## src/rtl/uart_pkg.sv

```systemverilog
// rtl/uart_pkg.sv - shared FSM encoding, parity modes and frame length helper for the UART TX queue
package uart_pkg;

  typedef enum logic [2:0] {
    ST_IDLE,
    ST_START,
    ST_DATA,
    ST_PARITY,
    ST_STOP
  } state_t;

  localparam int PAR_NONE = 0;
  localparam int PAR_EVEN = 1;
  localparam int PAR_ODD  = 2;

  // Total clock cycles occupied by one frame on the line
  function automatic int frame_cycles(input int clk_div, input int data_w,
                                      input int par_bits, input int stop_bits);
    return (1 + data_w + par_bits + stop_bits) * clk_div;
  endfunction

endpackage

```

## src/rtl/uart_fifo.sv

```systemverilog
// rtl/uart_fifo.sv - synchronous FIFO with occupancy-derived full/empty flags
module uart_fifo #(
  parameter int DATA_W = 8,
  parameter int DEPTH  = 4
) (
  input  logic              clk,
  input  logic              rst,
  input  logic              wr_en,
  input  logic [DATA_W-1:0] wr_data,
  input  logic              rd_en,
  output logic [DATA_W-1:0] rd_data,
  output logic              full,
  output logic              empty
);

  localparam int AW = $clog2(DEPTH);

  logic [DATA_W-1:0] mem [DEPTH];
  logic [AW-1:0]     wr_ptr;
  logic [AW-1:0]     rd_ptr;
  logic [AW:0]       count;

  // Storage array; contents need no reset since count gates every read
  always_ff @(posedge clk) begin
    if (wr_en) mem[wr_ptr] <= wr_data;
  end

  // Pointers wrap naturally because DEPTH is a power of two
  always_ff @(posedge clk or posedge rst) begin
    if (rst) begin
      wr_ptr <= '0;
      rd_ptr <= '0;
      count  <= '0;
    end else begin
      if (wr_en) wr_ptr <= wr_ptr + 1'b1;
      if (rd_en) rd_ptr <= rd_ptr + 1'b1;
      case ({wr_en, rd_en})
        2'b10:   count <= count + 1'b1;
        2'b01:   count <= count - 1'b1;
        default: count <= count;
      endcase
    end
  end

  // Head is read combinationally; a simultaneous write when full lands after the read
  assign rd_data = mem[rd_ptr];
  assign full    = (count == (AW+1)'(DEPTH));
  assign empty   = (count == '0);

endmodule

```

## src/rtl/uart_tx_queue.sv

```systemverilog
// rtl/uart_tx_queue.sv - queued UART transmitter; parity bit built only with UART_TX_PARITY_EN
module uart_tx_queue
  import uart_pkg::*;
#(
  parameter int CLK_DIV   = 5,
  parameter int DATA_W    = 8,
  parameter int DEPTH     = 4,
  parameter int STOP_BITS = 1,
`ifdef UART_TX_PARITY_EN
  parameter int PARITY    = PAR_NONE,
`endif
  parameter logic [DATA_W-1:0] CHAR_INIT = DATA_W'('h41)
) (
  input  logic              i_clk,
  input  logic              i_rst,
  input  logic              i_cnt,
  input  logic              i_push,
  input  logic              i_sed,
  output logic [DATA_W-1:0] o_chr,
  output logic              o_busy,
  output logic              o_full,
  output logic              o_empty,
  output logic              o_ovf,
  output logic              o_txd
);

  localparam int DIV_W = $clog2(CLK_DIV);
  localparam int BIT_W = $clog2(DATA_W);

  logic cnt_q, push_q, sed_q;
  logic cnt_ev, push_ev, sed_ev;

  logic [DATA_W-1:0] chr;
  logic [DATA_W-1:0] head;
  logic              full, empty, wr, pop, ovf;

  state_t            state;
  logic [DIV_W-1:0]  div;
  logic [BIT_W-1:0]  bit_idx;
  logic              stop_idx;
  logic [DATA_W-1:0] shift;
  logic              txd, busy;
  logic              div_end, last_bit, last_stop;
`ifdef UART_TX_PARITY_EN
  localparam bit HAS_PAR = (PARITY != PAR_NONE);
  logic par_bit;
`endif

  assign cnt_ev  = i_cnt  & ~cnt_q;
  assign push_ev = i_push & ~push_q;
  assign sed_ev  = i_sed  & ~sed_q;

  // Previous-sample history for rising-edge detection
  always_ff @(posedge i_clk or posedge i_rst) begin
    if (i_rst) begin
      cnt_q  <= 1'b0;
      push_q <= 1'b0;
      sed_q  <= 1'b0;
    end else begin
      cnt_q  <= i_cnt;
      push_q <= i_push;
      sed_q  <= i_sed;
    end
  end

  // Selected character advances and wraps modulo 2^DATA_W
  always_ff @(posedge i_clk or posedge i_rst) begin
    if (i_rst) chr <= CHAR_INIT;
    else if (cnt_ev) chr <= chr + 1'b1;
  end

  assign div_end   = (div == DIV_W'(CLK_DIV - 1));
  assign last_bit  = (bit_idx == BIT_W'(DATA_W - 1));
  assign last_stop = (stop_idx == 1'(STOP_BITS - 1));

  // A new frame starts either from idle on a send event or seamlessly after the last stop bit
  assign pop = !empty && ((state == ST_IDLE && sed_ev) ||
                          (state == ST_STOP && div_end && last_stop));
  // A push while full still succeeds if the head leaves in the same cycle
  assign wr  = push_ev && (!full || pop);

  uart_fifo #(
    .DATA_W(DATA_W),
    .DEPTH (DEPTH)
  ) u_fifo (
    .clk    (i_clk),
    .rst    (i_rst),
    .wr_en  (wr),
    .wr_data(chr),
    .rd_en  (pop),
    .rd_data(head),
    .full   (full),
    .empty  (empty)
  );

  // Sticky overflow on a dropped push
  always_ff @(posedge i_clk or posedge i_rst) begin
    if (i_rst) ovf <= 1'b0;
    else if (push_ev && full && !pop) ovf <= 1'b1;
  end

  // Frame sequencer with registered line and busy outputs
  always_ff @(posedge i_clk or posedge i_rst) begin
    if (i_rst) begin
      state    <= ST_IDLE;
      txd      <= 1'b1;
      busy     <= 1'b0;
      div      <= '0;
      bit_idx  <= '0;
      stop_idx <= 1'b0;
      shift    <= '0;
`ifdef UART_TX_PARITY_EN
      par_bit  <= 1'b0;
`endif
    end else if (pop) begin
      state <= ST_START;
      txd   <= 1'b0;
      busy  <= 1'b1;
      div   <= '0;
      shift <= head;
`ifdef UART_TX_PARITY_EN
      par_bit <= (PARITY == PAR_ODD) ? ~^head : ^head;
`endif
    end else if (state != ST_IDLE) begin
      if (!div_end) begin
        div <= div + 1'b1;
      end else begin
        div <= '0;
        case (state)
          ST_START: begin
            state   <= ST_DATA;
            txd     <= shift[0];
            bit_idx <= '0;
          end
          ST_DATA: begin
            if (!last_bit) begin
              bit_idx <= bit_idx + 1'b1;
              shift   <= shift >> 1;
              txd     <= shift[1];
`ifdef UART_TX_PARITY_EN
            end else if (HAS_PAR) begin
              state <= ST_PARITY;
              txd   <= par_bit;
`endif
            end else begin
              state    <= ST_STOP;
              txd      <= 1'b1;
              stop_idx <= 1'b0;
            end
          end
`ifdef UART_TX_PARITY_EN
          ST_PARITY: begin
            state    <= ST_STOP;
            txd      <= 1'b1;
            stop_idx <= 1'b0;
          end
`endif
          ST_STOP: begin
            if (!last_stop) begin
              stop_idx <= stop_idx + 1'b1;
            end else begin
              state <= ST_IDLE;
              txd   <= 1'b1;
              busy  <= 1'b0;
            end
          end
          default: begin
            state <= ST_IDLE;
            txd   <= 1'b1;
            busy  <= 1'b0;
          end
        endcase
      end
    end
  end

  assign o_chr   = chr;
  assign o_busy  = busy;
  assign o_full  = full;
  assign o_empty = empty;
  assign o_ovf   = ovf;
  assign o_txd   = txd;

endmodule
```

## config.mk

```make
export PLATFORM = asap7
export DESIGN_NAME = uart_tx_queue
export DESIGN_NICKNAME = d
export VERILOG_FILES = /design/src/rtl/uart_pkg.sv /design/src/rtl/uart_fifo.sv /design/src/rtl/uart_tx_queue.sv
export SDC_FILE = /design/constraint.sdc
export NUM_CORES = 1
export LEC_CHECK = 0
export BUFFER_PORTS_ARGS = -buffer_cell BUFx4_ASAP7_75t_R
export CORE_MARGIN = 0.5
export CORE_UTILIZATION = 54
export CORNER = BC
export CTS_BUF_LIST = BUFx4_ASAP7_75t_R
export CTS_CLUSTER_DIAMETER = 15
export CTS_CLUSTER_SIZE = 10
export DETAILED_ROUTE_END_ITERATION = 6
export PLACE_DENSITY = 0.78
export SLEW_MARGIN = 10
export SYNTH_ARGS = -nofsm -noshare
export SYNTH_HDL_FRONTEND = slang
export SYNTH_SLANG_ARGS = --single-unit
```

## constraint.sdc

```tcl
# times in ps, capacitances in fF
create_clock -name i_clk -period 320 [get_ports i_clk]
set_input_delay 0 -clock i_clk [delete_from_list [all_inputs] [get_ports i_clk]]
set_output_delay 0 -clock i_clk [all_outputs]
set_load 2 [all_outputs]
```

==> results of run 1 <==
cell type report:
class	count	area, um^2
clock buffer	9	0.919
clock inverter	7	0.510
fill	470	34.0
inverter	49	2.14
multi-input combinational	217	22.8
sequential	70	23.7
tap	70	2.04
tie	38	1.66
timing repair buffer	33	2.95
path summary, 6_finish.rpt:
kind | endpoint | start | cells after the start
max | u_fifo.mem[1][7]$_DFFE_PP_ | div[2]$_DFFE_PP0P_ | 6
min | push_q$_DFF_PP0_ | i_rst | 3
max reg2reg | u_fifo.mem[1][7]$_DFFE_PP_ | div[2]$_DFFE_PP0P_ | 6
min reg2reg | u_fifo.mem[0][5]$_DFFE_PP_ | u_fifo.mem[0][5]$_DFFE_PP_ | 1
max in group asynchronous | bit_idx[2]$_DFFE_PP0P_ | i_rst | 4
min in group i_clk | sed_q$_DFF_PP0_ | i_sed | 5
cells in the mapped netlist:
master       number  area share
XNOR2x2          12       0.038
AO22x1            1      0.0026
AO211x2           2      0.0093
BUFx12f           3       0.016
DFFASRHQNx1      38        0.29
XNOR2x1           1      0.0035
TIEHIx1           1     0.00087
AO222x2           1      0.0035
AND3x1           25       0.043
AO32x1            9       0.021
OR3x1            10       0.017
AND2x2            6       0.010
AOI21x1          27       0.063
OR4x1             5       0.010
OAI21x1           9       0.021
INVx1            49       0.043
AO21x1           29       0.050
NAND2x1          23       0.040
NAND2x2           2      0.0058
BUFx2            10       0.014
OAI22x1           1      0.0029
DFFHQNx1         32        0.19
BUFx3             1      0.0017
OA211x2          16       0.037
OR2x2             3      0.0052
AND3x2            2      0.0041
AND3x4            1      0.0041
AO21x2            1      0.0020
OA21x2           18       0.036
NOR2x1           11       0.019
AND4x1            2      0.0041
critical path: stages (launching register included):
cell and delay [ps]:
DFFASRHQNx1 50, INVx1 15, AND3x1 41, AO211x2 50, BUFx3 36, NAND2x2 20
AOI21x1 13
stage by stage:
step / cell area, um^2 / worst slack (ps) / power (uW) / instances
after detailed placement: 54.4 / 81.0 / 1370 / 464
after CTS: 56.8 / 78.7 / 1560 / 493
after floorplan: 52.0 / 117 / 1280 / 388
final: 56.8 / 77.2 / 1560 / 493
after global routing: 56.8 / 67.0 / 1620 / 493
after global placement: 54.4 / 83.8 / 1360 / 464
layout by cell type (no fill, tap or decap), types with 18 or more instances in the layout:
master and n:
AO21x1 29, OA21x2 18, DFFHQNx1 32, AND3x1 25
BUFx4 26, INVx1 49, TIEHIx1 38, AOI21x1 27
DFFASRHQNx1 38, NAND2x1 23
cells by family (layout without fill, tap and decap cells):
group | count (synthesis) | after routing
other cells | 1 | 38
xor+xnor | 13 | 13
compound gates | 114 | 114
buf+inv | 63 | 98
simple gates | 90 | 90
flops | 70 | 70
what timing repair did:
item	4_1_cts	5_1_grt
hold endpoints to repair	25	0
setup buffers	0	0
hold buffers	13	0
layer usage:
metal	GRT usage	part of all wire	vias to the layer above
M7	0	0	-
M6	0	0	0
M5	0.0322	0.026	0
M4	0.0235	0.082	22
M3	0.187	0.50	171
M2	0.231	0.39	1816
M1	-	-	1294
sequential cells by signal (all words and copies together) (netlist names), 2 cells and up:
name           count
u_fifo.mem        32
o_chr              8
shift              8
bit_idx            3
div                3
state              3
u_fifo.count       3
u_fifo.rd_ptr      2
u_fifo.wr_ptr      2
power breakdown:
group	leakage (uW)	internal (uW)	switching (uW)
combinational	0.0198	354	315
sequential	0.00909	557	134
clock	0.00103	77.7	124
==> flow_summary.json, run 1 <==
{
  "timing.fmax_mhz": 4120,
  "cp_max_fo": 25,
  "vias": 3303,
  "wl_per_cell_um": 1.67,
  "finalCritPeriodShare": 0.759,
  "yosysSeqAreaShare": 0.471,
  "die_h_um": 10.7,
  "power_leakage_uw": 0.0299,
  "powerDensity_nw_per_um2": 27500,
  "coreArea_um2": 90.8,
  "ioPinCount": 18,
  "required_ps": 356,
  "hold_viol": 0,
  "syn-instance-count": 351,
  "cts-htree-levels": 3,
  "holdWs_ps": 2.30,
  "dieWidth_um": 10.7,
  "die-area_um2": 114,
  "crit_path_start_kind": "flop",
  "maxSlewHeadroom": 0.560,
  "drc": 0,
  "end_kind": "flop",
  "synth_compound_area_frac": 0.248,
  "hold_path_class": "input pin to asynchronous set/reset pin",
  "final_util": 0.625,
  "via_per_inst": 6.70,
  "num_rows": 35,
  "path_class": "flop to flop",
  "synthAdderAreaFrac": 0,
  "globalRouteTotalUtil": 0.0961,
  "drive_gt1_frac": 0.267,
  "grt-ovfl-total": 0,
  "portBuffers": 17,
  "detail-route-antenna-nets": 0,
  "clk_path_buf_depth": 2,
  "ys_ff_latch": 70,
  "clock_sinks": 70,
  "final.setup_skew_ps": 3.88,
  "synth_comb_area_leader": "compound AO/OA/AOI/OAI gates",
  "postCtsResizedCells": 0,
  "report.final.slew_viol_count": 0,
  "m2_length_um": 324,
  "synth_xor_area_frac": 0.0417,
  "clkTransAtPathRegs_ps": 19,
  "cts_tree": "built",
  "grt_pass1_wl_mm": 1.38,
  "dr_wl_m3_um": 409,
  "avgSynthCellArea_um2": 0.144,
  "netlist_area_um2": 50.4,
  "drt_iter0_drc": 120,
  "yosys.area_share.simple": 0.164,
  "fin_crit_ps": 243,
  "cts-buffers-inserted": 9,
  "wl_um": 822,
  "ir_drop_mv": 6.43,
  "gp_congestion": 0.528,
  "tightestPinTransition_ps": 141,
  "yosys_warnings": 1,
  "dr_wl_m4_um": 67,
  "hpwl_um": 583,
  "synthDistinctLibCells": 31,
  "insertion_delay_ps": 48,
  "rsz0062_at_grt": "false",
  "run_status": "complete, no violations",
  "initial_core_util": 0.555,
  "cp.arrival_ps": 279,
  "grt_pass1_vias": 2915,
  "clockRootBuffer": "BUFx4",
  "syn_to_final_growth_pct": 12.8,
  "nNetsFinal": 423,
  "grt_max_degree": 34,
  "r2r_slack_ps": 77,
  "tns_ps": 0,
  "cap_violations": 0,
  "setup_viol": 0,
  "drt_pass1_iterations": 4,
  "n_antenna_cell": 0
}
Power figures use the tool's default switching activity.
==> inputs of run 2 (changes only) <==
==> constraint.sdc (replaced) <==
# times in ps, capacitances in fF
create_clock -name i_clk -period 232 [get_ports i_clk]
set_input_delay 0 -clock i_clk [delete_from_list [all_inputs] [get_ports i_clk]]
set_output_delay 0 -clock i_clk [all_outputs]
set_load 2 [all_outputs]
==> run 2 against run 1 <==
Net effect: global-route usage grew 0.54 points; clock-buffer cell count stayed put; largest power group is now combinational logic; wire length up 4.6%; worst setup slack worse by 73 ps; die area unchanged; maximum frequency increased by 6.6%.
==> flow_summary.json, run 2 (synthesis results as in run 1) <==
{
  "clk_path_buf_depth": 2,
  "num_rows": 35,
  "wl_per_cell_um": 1.72,
  "end_kind": "flop",
  "ioPinCount": 18,
  "layout_commonest_cell": "INVx1",
  "hpwl_um": 616,
  "vias": 3414,
  "final_cell_mix": "INVx1 (49), DFFASRHQNx1 (38), TIEHIx1 (38)",
  "dr_wl_m3_um": 441,
  "n_antenna_cell": 0,
  "final.setup_skew_ps": 3.41,
  "post-cts-setup-buffers": 0,
  "clockRootBuffer": "BUFx4",
  "wl_um": 860,
  "final_util": 0.635,
  "multi_input_area_um2": 22.8,
  "cts-buffers-inserted": 9,
  "portBuffers": 17,
  "setup_viol": 0,
  "coreArea_um2": 90.8,
  "drc": 0,
  "tns_ps": 0,
  "maxSlewHeadroom": 0.576,
  "crit_family": "simple AND/OR/NAND/NOR gates",
  "drt_pass1_iterations": 4,
  "tightestPinTransition_ps": 136,
  "finalNonFillerCells": 500,
  "crit_path_start": "state[1]$_DFFE_PP0P_",
  "fin_crit_ps": 228,
  "run_status": "complete, no violations",
  "detail-route-antenna-nets": 0,
  "crit_path_start_kind": "flop",
  "power_leakage_uw": 0.0309,
  "syn_to_final_growth_pct": 14.5,
  "grt-ovfl-total": 0,
  "crit_chain": "AND3x4 -> AND3x2 -> AO211x2 -> BUFx6f -> NAND2x2 -> OA21x2",
  "cap_violations": 0,
  "drive_gt1_frac": 0.279,
  "rsz0062_at_grt": "false",
  "regMostFlops": "u_fifo.mem",
  "largest_register_ffs": 32,
  "clock_sinks": 70,
  "path_buf_inv": 1,
  "cts-htree-levels": 3,
  "globalRouteTotalUtil": 0.102,
  "regArea_um2": 23.7,
  "nFillCells": 459,
  "cp_max_fo": 16,
  "insertion_delay_ps": 48,
  "hold_path_class": "input pin to asynchronous set/reset pin",
  "powerDensity_nw_per_um2": 38200,
  "required_ps": 271,
  "dieWidth_um": 10.7,
  "report.final.slew_viol_count": 0,
  "die_h_um": 10.7,
  "rr_startpoint": "state[1]$_DFFE_PP0P_",
  "grt_pass1_wl_mm": 1.46,
  "slowest_stage": "DFFASRHQNx1",
  "finalCritPeriodShare": 0.982,
  "nNetsFinal": 430,
  "grt_max_degree": 34,
  "drt_iter0_drc": 115,
  "gp_congestion": 0.520,
  "holdWs_ps": 0.253,
  "initial_core_util": 0.555,
  "clkTransAtPathRegs_ps": 18,
  "grt_pass1_vias": 3137,
  "via_per_inst": 6.83,
  "cp.arrival_ps": 267,
  "dr_wl_m4_um": 55,
  "die-area_um2": 114,
  "hold_viol": 0,
  "path_class": "flop to flop",
  "m2_length_um": 344,
  "cts_tree": "built",
  "max_stage_delay_ps": 58,
  "dp_cells": 471,
  "power_uw": 2200,
  "timing.fmax_mhz": 4390,
  "ir_drop_mv": 8.25
}
[run 2: changes by cell type in the layout (fill, tap and decap cells not counted), sizes merged]
cell | previous run | this run
BUF | 42 | 49
[run 2: area by class of cell]
class,instances,share of cell area
Inverter,49,0.0372
Tie cell,38,0.0288
Clock buffer,9,0.0159
Clock inverter,7,0.0104
Timing Repair Buffer,40,0.0647
Sequential cell,70,0.412
Tap cell,70,0.0354
Multi-Input combinational cell,217,0.396
[run 2: routing by layer]
metal  track usage  vias up  share of wire
M7               0        -              0
M2           0.240     1917           0.40
M1               -     1307              -
M4          0.0220       24          0.064
M6               0        0              0
M3           0.204      166           0.51
M5          0.0318        0          0.022
[run 2: tightest hold or removal path, delay by kind of cell]
kind                   cells  cell delay [ps]
buffers and inverters      3               78
[run 2: path summary, 6_finish.rpt]
check / cells after the start / to / slack (ps)
min in group i_clk: 5 / sed_q$_DFF_PP0_ / 5
worst max register to register: 6 / u_fifo.mem[0][0]$_DFFE_PP_ / 4
worst max-delay path: 6 / u_fifo.mem[0][0]$_DFFE_PP_ / 4
max in group asynchronous: 4 / o_busy$_DFFE_PP0P_ / 165
worst min-delay path: 3 / push_q$_DFF_PP0_ / 0.3
worst min register to register: 1 / u_fifo.mem[1][7]$_DFFE_PP_ / 37
[run 2: timing repair]
item,CTS,global route
hold endpoints to repair,24,0
hold buffers,13,0
resized for setup,0,0
[run 2: power breakdown]
group          total (uW)  leakage [uW]  switching, uW  internal, uW
sequential            935       0.00909            168           767
clock                 296       0.00113            184           111
combinational         973        0.0207            461           513
[run 2: through the flow]
step	instance area, um^2	worst slack, ps
CTS	57.7	7.67
global placement	55.2	7.30
global route	57.7	0.232
finish	57.7	4.18
floorplan	52.0	28.9
detailed placement	55.2	5.92
==> inputs of run 3 (changes only) <==
--- a/config.mk
+++ b/config.mk
@@ -13,6 +13,7 @@
 export CTS_CLUSTER_DIAMETER = 15
 export CTS_CLUSTER_SIZE = 10
 export DETAILED_ROUTE_END_ITERATION = 6
+export HOLD_SLACK_MARGIN = 12.0
 export PLACE_DENSITY = 0.78
 export SLEW_MARGIN = 10
 export SYNTH_ARGS = -nofsm -noshare
==> run 3 against run 2 <==
Net effect: critical path depth unchanged; global-route usage about the same; die area unchanged; clock power about the same; sequential power about the same; largest power group unchanged; highest routed layer unchanged.
==> flow_summary.json, run 3 (synthesis results as in run 1) <==
{
  "postCtsResizedCells": 0,
  "drt_pass1_iterations": 3,
  "hpwl_um": 616,
  "cts-htree-levels": 3,
  "maxSlewHeadroom": 0.582,
  "cts-buffers-inserted": 9,
  "cap_violations": 0,
  "m2_length_um": 350,
  "grt_pass1_vias": 3141,
  "dieWidth_um": 10.7,
  "cp_max_fo": 16,
  "cts_hold_buf": 17,
  "drc": 0,
  "clock_sinks": 70,
  "crit_path_start": "state[1]$_DFFE_PP0P_",
  "path_class": "flop to flop",
  "hold_viol": 0,
  "rr_startpoint": "state[1]$_DFFE_PP0P_",
  "worst_slack_ps": 4.75,
  "finalCritPeriodShare": 0.980,
  "power_leakage_uw": 0.0311,
  "wl_per_cell_um": 1.71,
  "tightestPinTransition_ps": 134,
  "n_antenna_cell": 0,
  "dp_slack_ps": 5.92,
  "end_kind": "flop",
  "die_h_um": 10.7,
  "via_per_inst": 6.84,
  "cts_tree": "built",
  "dr_wl_m3_um": 439,
  "hold_path_class": "input pin to asynchronous set/reset pin",
  "num_rows": 35,
  "detail-route-antenna-nets": 0,
  "setup_viol": 0,
  "clockRootBuffer": "BUFx4",
  "tns_ps": 0,
  "layout_commonest_cell": "INVx1",
  "insertion_delay_ps": 48,
  "crit_path_start_kind": "flop",
  "globalRouteTotalUtil": 0.101,
  "final_cell_mix": "INVx1 (49), DFFASRHQNx1 (38), TIEHIx1 (38)",
  "powerDensity_nw_per_um2": 38100,
  "fin_crit_ps": 227,
  "rsz0062_at_grt": "false",
  "run_status": "complete, no violations",
  "grt-ovfl-total": 0,
  "required_ps": 271,
  "die-area_um2": 114,
  "clk_path_buf_depth": 2,
  "dr_wl_m4_um": 52,
  "initial_core_util": 0.555,
  "gp_congestion": 0.520,
  "ir_drop_mv": 8.24,
  "report.final.slew_viol_count": 0,
  "cp.arrival_ps": 267,
  "portBuffers": 17,
  "regMostFlops": "u_fifo.mem",
  "drive_gt1_frac": 0.286,
  "drt_iter0_drc": 108,
  "ioPinCount": 18,
  "nFillCells": 462,
  "grt_max_degree": 34,
  "largest_register_ffs": 32,
  "grt_pass1_wl_mm": 1.46,
  "r2r_cells": 6,
  "final.setup_skew_ps": 3.63,
  "coreArea_um2": 90.8,
  "timing.fmax_mhz": 4400,
  "post-cts-setup-buffers": 0,
  "nNetsFinal": 434,
  "syn_to_final_growth_pct": 15.1,
  "clkTransAtPathRegs_ps": 20,
  "wl_um": 861,
  "vias": 3448
}
run 3: changes by cell type in the layout (fill, tap and decap cells not counted), sizes merged:
cell / before / now
BUF: 49 / 53
run 3: area by class of cell:
type | instances | area, um^2 | area share
clock buffers | 9 | 0.919 | 0.0158
clock inverters | 7 | 0.598 | 0.0103
inverters | 49 | 2.14 | 0.0370
multi-input cells | 217 | 22.8 | 0.394
flip-flops and latches | 70 | 23.7 | 0.409
well taps | 70 | 2.04 | 0.0352
tie cells | 38 | 1.66 | 0.0287
repair buffers | 44 | 4.02 | 0.0694
run 3: metrics by stage:
step	cell area (um^2)	instances	util	total power, uW	hold WS [ps]
floorplan	52.0	388	-	1760	-9.97
detailed placement	55.2	471	0.608	1920	7.05
global placement	55.2	471	0.608	1900	6.93
CTS	58.0	504	0.638	2210	13.0
global route	58.0	504	0.638	2280	14.9
finish	58.0	504	0.638	2210	11.7
run 3: final timing paths:
kind                                                to  slack (ps)
max                         u_fifo.mem[0][7]$_DFFE_PP_           5
max in group asynchronous           o_busy$_DFFE_PP0P_         154
min                        u_fifo.count[2]$_DFFE_PP0P_          12
min in group i_clk                     sed_q$_DFF_PP0_          15
max reg2reg                 u_fifo.mem[0][7]$_DFFE_PP_           5
min reg2reg                 u_fifo.mem[1][7]$_DFFE_PP_          37
run 3: metal layers:
layer,part of all wire,track usage
M3,0.51,0.202
M5,0.022,0.0322
M6,0,0
M2,0.41,0.241
M7,0,0
M4,0.060,0.0220
run 3: critical path, stage by stage, from the launching register on:
cell         delay [ps]
DFFASRHQNx1          58
AND3x4               34
AND3x2               19
AO211x2              35
BUFx6f               25
NAND2x2              20
OA21x2               21
run 3: power breakdown:
group / internal (uW) / total [uW] / switching (uW)
Clock: 111 / 297 / 185
Sequential: 767 / 935 / 168
Combinational: 514 / 975 / 461
Total: 1390 / 2210 / 815
